`src/rtl/winograd_f23_engine.sv`:
```
// winograd_f23_engine
// Winograd F(2,3) convolution engine. A 3-tap filter is loaded once and
// kept. Each accepted 4-sample tile d0..d3 then yields
//    y0 = d0*g0 + d1*g1 + d2*g2
//    y1 = d1*g0 + d2*g1 + d3*g2
// The four Winograd products are computed on NUM_MUL shared multipliers
// in 4/NUM_MUL passes.
//
// Ports
//    clk, rst_n            clock, asynchronous active-low reset
//    w_load / w_ready      filter load handshake; g0..g2 taps
//    in_valid / in_ready   tile handshake; d0..d3 samples
//    out_valid / out_ready result handshake; y0, y1 results
//    busy                  engine not idle
module winograd_f23_engine #(
   parameter int DATA_W  = 16,
   parameter int NUM_MUL = 1,
   parameter int OUT_W   = 2*DATA_W+2
) (
   input  logic                     clk,
   input  logic                     rst_n,
   input  logic                     w_load,
   output logic                     w_ready,
   input  logic signed [DATA_W-1:0] g0,
   input  logic signed [DATA_W-1:0] g1,
   input  logic signed [DATA_W-1:0] g2,
   input  logic                     in_valid,
   output logic                     in_ready,
   input  logic signed [DATA_W-1:0] d0,
   input  logic signed [DATA_W-1:0] d1,
   input  logic signed [DATA_W-1:0] d2,
   input  logic signed [DATA_W-1:0] d3,
   output logic                     out_valid,
   input  logic                     out_ready,
   output logic signed [OUT_W-1:0]  y0,
   output logic signed [OUT_W-1:0]  y1,
   output logic                     busy
);

   localparam int MW = DATA_W + 1;     // tile transform width
   localparam int SW = DATA_W + 2;     // un-halved filter sum width
   localparam int PW = 2*DATA_W + 3;   // product width
   localparam int FW = PW + 1;         // final sum width
   localparam int P  = 4 / NUM_MUL;    // passes per tile

   typedef enum logic [1:0] {S_IDLE, S_MUL, S_SUM, S_HOLD} state_t;

   state_t                  r_state;
   state_t                  w_state_nxt;
   logic [1:0]              r_cnt;
   logic                    w_accept;
   logic                    w_wtake;

   logic signed [DATA_W-1:0] r_k0;
   logic signed [SW-1:0]     r_s1;
   logic signed [SW-1:0]     r_s2;
   logic signed [DATA_W-1:0] r_k3;

   logic signed [MW-1:0]     r_m_p0 [4];
   logic signed [PW-1:0]     r_t_p1 [4];
   logic signed [OUT_W-1:0]  r_y0_p2;
   logic signed [OUT_W-1:0]  r_y1_p2;

   logic [1:0]               w_idx  [NUM_MUL];
   logic signed [PW-1:0]     w_opa  [NUM_MUL];
   logic signed [PW-1:0]     w_opb  [NUM_MUL];
   logic signed [PW-1:0]     w_prod [NUM_MUL];

   logic signed [FW-1:0]     w_sum;
   logic signed [FW-1:0]     w_dif;
   logic signed [FW-1:0]     w_h;
   logic signed [FW-1:0]     w_g;
   logic signed [FW-1:0]     w_y0;
   logic signed [FW-1:0]     w_y1;

   // The full-width sums always fit in OUT_W, so narrowing drops only
   // redundant sign bits.
   function automatic logic signed [OUT_W-1:0] f_narrow(input logic signed [FW-1:0] v);
      return v[OUT_W-1:0];
   endfunction

   // A load has priority over a tile in the same IDLE cycle.
   always_comb begin
      w_state_nxt = r_state;
      w_ready     = 1'b0;
      in_ready    = 1'b0;
      busy        = 1'b1;
      out_valid   = 1'b0;
      case (r_state)
         S_IDLE: begin
            w_ready  = 1'b1;
            in_ready = ~w_load;
            busy     = 1'b0;
            if (in_valid && !w_load) w_state_nxt = S_MUL;
         end
         S_MUL:  if (r_cnt == 2'(P-1)) w_state_nxt = S_SUM;
         S_SUM:  w_state_nxt = S_HOLD;
         S_HOLD: begin
            out_valid = 1'b1;
            if (out_ready) w_state_nxt = S_IDLE;
         end
         default: w_state_nxt = S_IDLE;
      endcase
   end

   assign w_accept = in_valid & in_ready;
   assign w_wtake  = w_load & w_ready;
   assign y0       = r_y0_p2;
   assign y1       = r_y1_p2;

   // Pass r_cnt feeds products r_cnt*NUM_MUL .. r_cnt*NUM_MUL+NUM_MUL-1.
   always_comb begin
      for (int j = 0; j < NUM_MUL; j++) begin
         w_idx[j] = 2'(int'(r_cnt) * NUM_MUL + j);
         w_opa[j] = PW'(r_m_p0[w_idx[j]]);
         case (w_idx[j])
            2'd0:    w_opb[j] = PW'(r_k0);
            2'd1:    w_opb[j] = PW'(r_s1);
            2'd2:    w_opb[j] = PW'(r_s2);
            default: w_opb[j] = PW'(r_k3);
         endcase
         w_prod[j] = w_opa[j] * w_opb[j];
      end
   end

   // t1+t2 and t1-t2 are always even, so the arithmetic shift is exact.
   always_comb begin
      w_sum = FW'(r_t_p1[1]) + FW'(r_t_p1[2]);
      w_dif = FW'(r_t_p1[1]) - FW'(r_t_p1[2]);
      w_h   = w_sum >>> 1;
      w_g   = w_dif >>> 1;
      w_y0  = FW'(r_t_p1[0]) + w_h;
      w_y1  = w_g - FW'(r_t_p1[3]);
   end

   always_ff @(posedge clk or negedge rst_n) begin
      if (!rst_n) begin
         r_state <= S_IDLE;
         r_cnt   <= 2'd0;
         r_k0    <= '0;
         r_s1    <= '0;
         r_s2    <= '0;
         r_k3    <= '0;
         r_y0_p2 <= '0;
         r_y1_p2 <= '0;
         for (int i = 0; i < 4; i++) begin
            r_m_p0[i] <= '0;
            r_t_p1[i] <= '0;
         end
      end else begin
         r_state <= w_state_nxt;
         if (w_wtake) begin
            r_k0 <= g0;
            r_s1 <= SW'(g0) + SW'(g1) + SW'(g2);
            r_s2 <= SW'(g0) - SW'(g1) + SW'(g2);
            r_k3 <= g2;
         end
         // stage p0: tile transform
         if (w_accept) begin
            r_cnt     <= 2'd0;
            r_m_p0[0] <= MW'(d0) - MW'(d2);
            r_m_p0[1] <= MW'(d1) + MW'(d2);
            r_m_p0[2] <= MW'(d2) - MW'(d1);
            r_m_p0[3] <= MW'(d1) - MW'(d3);
         end
         // stage p1: shared-multiplier passes
         if (r_state == S_MUL) begin
            r_cnt <= r_cnt + 2'd1;
            for (int j = 0; j < NUM_MUL; j++) r_t_p1[w_idx[j]] <= w_prod[j];
         end
         // stage p2: output transform
         if (r_state == S_SUM) begin
            r_y0_p2 <= f_narrow(w_y0);
            r_y1_p2 <= f_narrow(w_y1);
         end
      end
   end

endmodule

```
`config.mk`:
```
export PLATFORM = asap7
export DESIGN_NAME = winograd_f23_engine
export DESIGN_NICKNAME = d
export VERILOG_FILES = /design/src/rtl/winograd_f23_engine.sv
export SDC_FILE = /design/constraint.sdc
export NUM_CORES = 2
export LEC_CHECK = 0
export ABC_AREA = 1
export BUFFER_PORTS_ARGS = -buffer_cell BUFx2_ASAP7_75t_R
export CAP_MARGIN = 20
export CORE_ASPECT_RATIO = 1.2
export CORE_MARGIN = 1
export CORE_UTILIZATION = 50
export CORNER = TC
export CTS_BUF_LIST = BUFx16f_ASAP7_75t_R
export CTS_CLUSTER_SIZE = 14
export DETAILED_ROUTE_END_ITERATION = 16
export GPL_TIMING_DRIVEN = 0
export PLACE_DENSITY = 0.73
export RECOVER_POWER = 25
export SLEW_MARGIN = 20
export SYNTH_ARGS = -nofsm -noshare
export SYNTH_HDL_FRONTEND = slang
export SYNTH_SLANG_ARGS = --single-unit
```
`constraint.sdc`:
```
# times in ps, capacitances in fF
create_clock -name clk -period 875 [get_ports clk]
set_input_delay 131.25 -clock clk [delete_from_list [all_inputs] [get_ports clk]]
set_output_delay 131.25 -clock clk [all_outputs]
set_load 5 [all_outputs]
```
==> qor.yml <==
status: "finished with violations"
violations: "slew limit, setup timing"
synth_top_area_share_pct: 22.7
initial_core_util_pct: 50.3
slowest_delay_ps: 59
synth_commonest_cells: "INVx1 (984), NOR2x1 (632), AO21x1 (422)"
timing.hold.ws_ps: 44.8
num_antenna_cells: 0
cts_tree: "built"
rr_worst_depth: 31
globalRoute.totalOverflow: 0
rr_startpoint: "r_cnt[0]"
place.gp.congestion: 0.635
final_max_slew_viol_count: 208
rr_endpoint: "r_t_p1[104]"
drive_gt1_share_pct: 26.5
die_width_um: 32.9
timing_worst_setup_path_type: "flip-flop to flip-flop"
finalCriticalPeriod_ps: 967
cts_buffers: 28
antenna_left: 0
wl_m2_mm: 4.09
yosysSeqAreaShare_pct: 22.7
grt_pass1_wl_mm: 20.0
netlist_instances: 4839
route.detailed.drc: 0
fin_crit_sh_pct: 110
postRouteWirelength_mm: 12.8
io-pin-count: 189
cp_max_fo: 8
io_buffers: 188
fmax_ghz: 1.03
relSlewSlack_pct: -37.0
syn_avg_cell_area_sq_um: 0.119
hold_path_class: "input pin to asynchronous set/reset pin"
syn_to_final_growth_pct: 13.2
m3_length_mm: 6.94
dieArea_sq_um: 1290
dpl.hpwl_mm: 10.7
num_rows: 137
cts_sinks: 344
core_sq_um: 1140
cpMaxStageDelayCell: "FAx1"
wl_per_cell_um: 2.16
vias_per_cell: 6.92
dr.first_iter.drc_count: 872
root_buffer: "BUFx16f"
cp.arrival_ps: 1022
rsz0062_at_grt: "true"
grt_pass1_vias: 38289
grt_usage_pct: 12.0
clk_pin_slew_ps: 13
async_flop_share_pct: 100
finalClockSkew_ps: 12.3
yosysMostFrequentCell: "INVx1"
cp-start-kind: "flip-flop"
fin_nets: 6056
dr.pass1.iters: 6
netlist_area_sq_um: 574
grt_max_degree: 79
synth_flop_cell: "DFFASRHQNx1"
required_ps: 931
synth_cell_types: 43
htree_levels: 1
m4_length_mm: 1.32
hold_viol_final: 0
tightest_slew_ps: 438
endpoint_kind: "flip-flop"
r2r_slack_ps: -92
clockBufferDepth: 3
clk-insertion-delay-late_ps: 85
yosys.area.top_type: "DFFASRHQNx1"
fillers: 6128
num_vias: 41103
cap_violations: 0
ys_top_cells_by_area: "DFFASRHQNx1 (23%), FAx1 (12%), NOR2x1 (9.6%)"
setup_viol: 94
die_height_um: 39.1
cts_hold_buf: 0
yosys_warnings: 1
setup_slack_ps: -91.6
synth-seq-cells: 344
==> layout make-up <==
type | instances | area (sq um) | area share (%)
clock inverters | 2 | 0.131 | 0.0202
well taps | 343 | 10.0 | 1.54
inverters | 1004 | 45.1 | 6.93
plain buffers | 148 | 15.8 | 2.43
multi-input cells | 3340 | 391 | 60.2
tie cells | 344 | 15.0 | 2.31
repair buffers | 382 | 33.0 | 5.08
clock buffers | 29 | 9.30 | 1.43
flip-flops and latches | 344 | 130 | 20.1
==> kinds of logic (layout without fill, tap and decap cells) <==
group / count (synthesis) / count (layout) / synth area share, %
fa+ha+maj: 355 / 355 / 12.5
xor+xnor: 370 / 370 / 10.3
other cells: 1 / 344 / 0.00762
simple gates: 1493 / 1493 / 23.8
flops: 344 / 344 / 22.7
compound gates: 1122 / 1122 / 20.9
buf+inv: 1154 / 1565 / 9.73
==> layout by cell type (no fill, tap or decap), types with 231 or more instances in the layout <==
| master | count |
|---|---|
| INVx1 | 958 |
| NOR2x1 | 618 |
| AO21x1 | 422 |
| FAx1 | 347 |
| DFFASRHQNx1 | 344 |
| TIEHIx1 | 344 |
| NAND2x1 | 339 |
| BUFx2 | 281 |
| AND2x2 | 262 |
| XOR2x2 | 261 |
| AOI21x1 | 231 |
==> sequential cells by signal, indices dropped and copies added (netlist names) <==
name     cells
r_t_p1     138
r_s2        17
y0          34
r_cnt        2
r_k0        16
r_m_p0      67
r_k3        16
r_s1        18
r_state      2
y1          34
==> through the flow <==
step / cell area (sq um) / worst slack, ps / instances / utilization (%) / setup TNS [ps]
final: 650 / -91.6 / 5936 / 56.9 / -6647
after floorplan: 591 / -53.4 / 5182 / - / -2470
after global placement: 615 / -197 / 5713 / 53.8 / -14908
after CTS: 646 / -86.8 / 5898 / 56.6 / -5477
after global routing: 650 / -124 / 5936 / 56.9 / -9591
after detailed placement: 617 / -200 / 5718 / 54.0 / -15439
==> worst max-delay path by stage <==
stage,startpoint,end,slack (ps)
3_5_place_dp,r_cnt[0],r_t_p1[29],-200
5_1_grt,r_cnt[0],r_t_p1[134],-124
4_1_cts,r_cnt[0],r_t_p1[134],-87
2_1_floorplan,r_cnt[0],r_t_p1[104],-53
6_report,r_cnt[0],r_t_p1[104],-92
3_3_place_gp,r_cnt[0],r_t_p1[29],-197
==> worst max-delay path: cells and delay by family, from the launching register on <==
family	cells	cell delay, ps
compound gates	5	98
xor+xnor	2	78
fa+ha+maj	6	287
buf+inv	13	276
flops	1	58
simple gates	5	129
==> layer usage <==
metal | share of wire [%] | vias to the layer above | GRT usage (%)
M4 | 10 | 269 | 2.08
M1 | - | 15286 | -
M3 | 54 | 2459 | 27.1
M2 | 32 | 23085 | 26.0
M5 | 3.9 | 4 | 3.07
M6 | 0.0078 | 0 | 0
M7 | 0 | - | 0
==> timing repair <==
item / CTS / global route
setup buffers: 148 / 37
resized for setup: 162 / 34
cloned: 3 / 1
setup endpoints to repair: 104 / 98
pin swaps: 199 / 106
Power is not shown: default switching activity piles up to over one toggle a cycle in this logic, so the estimate is an artifact.
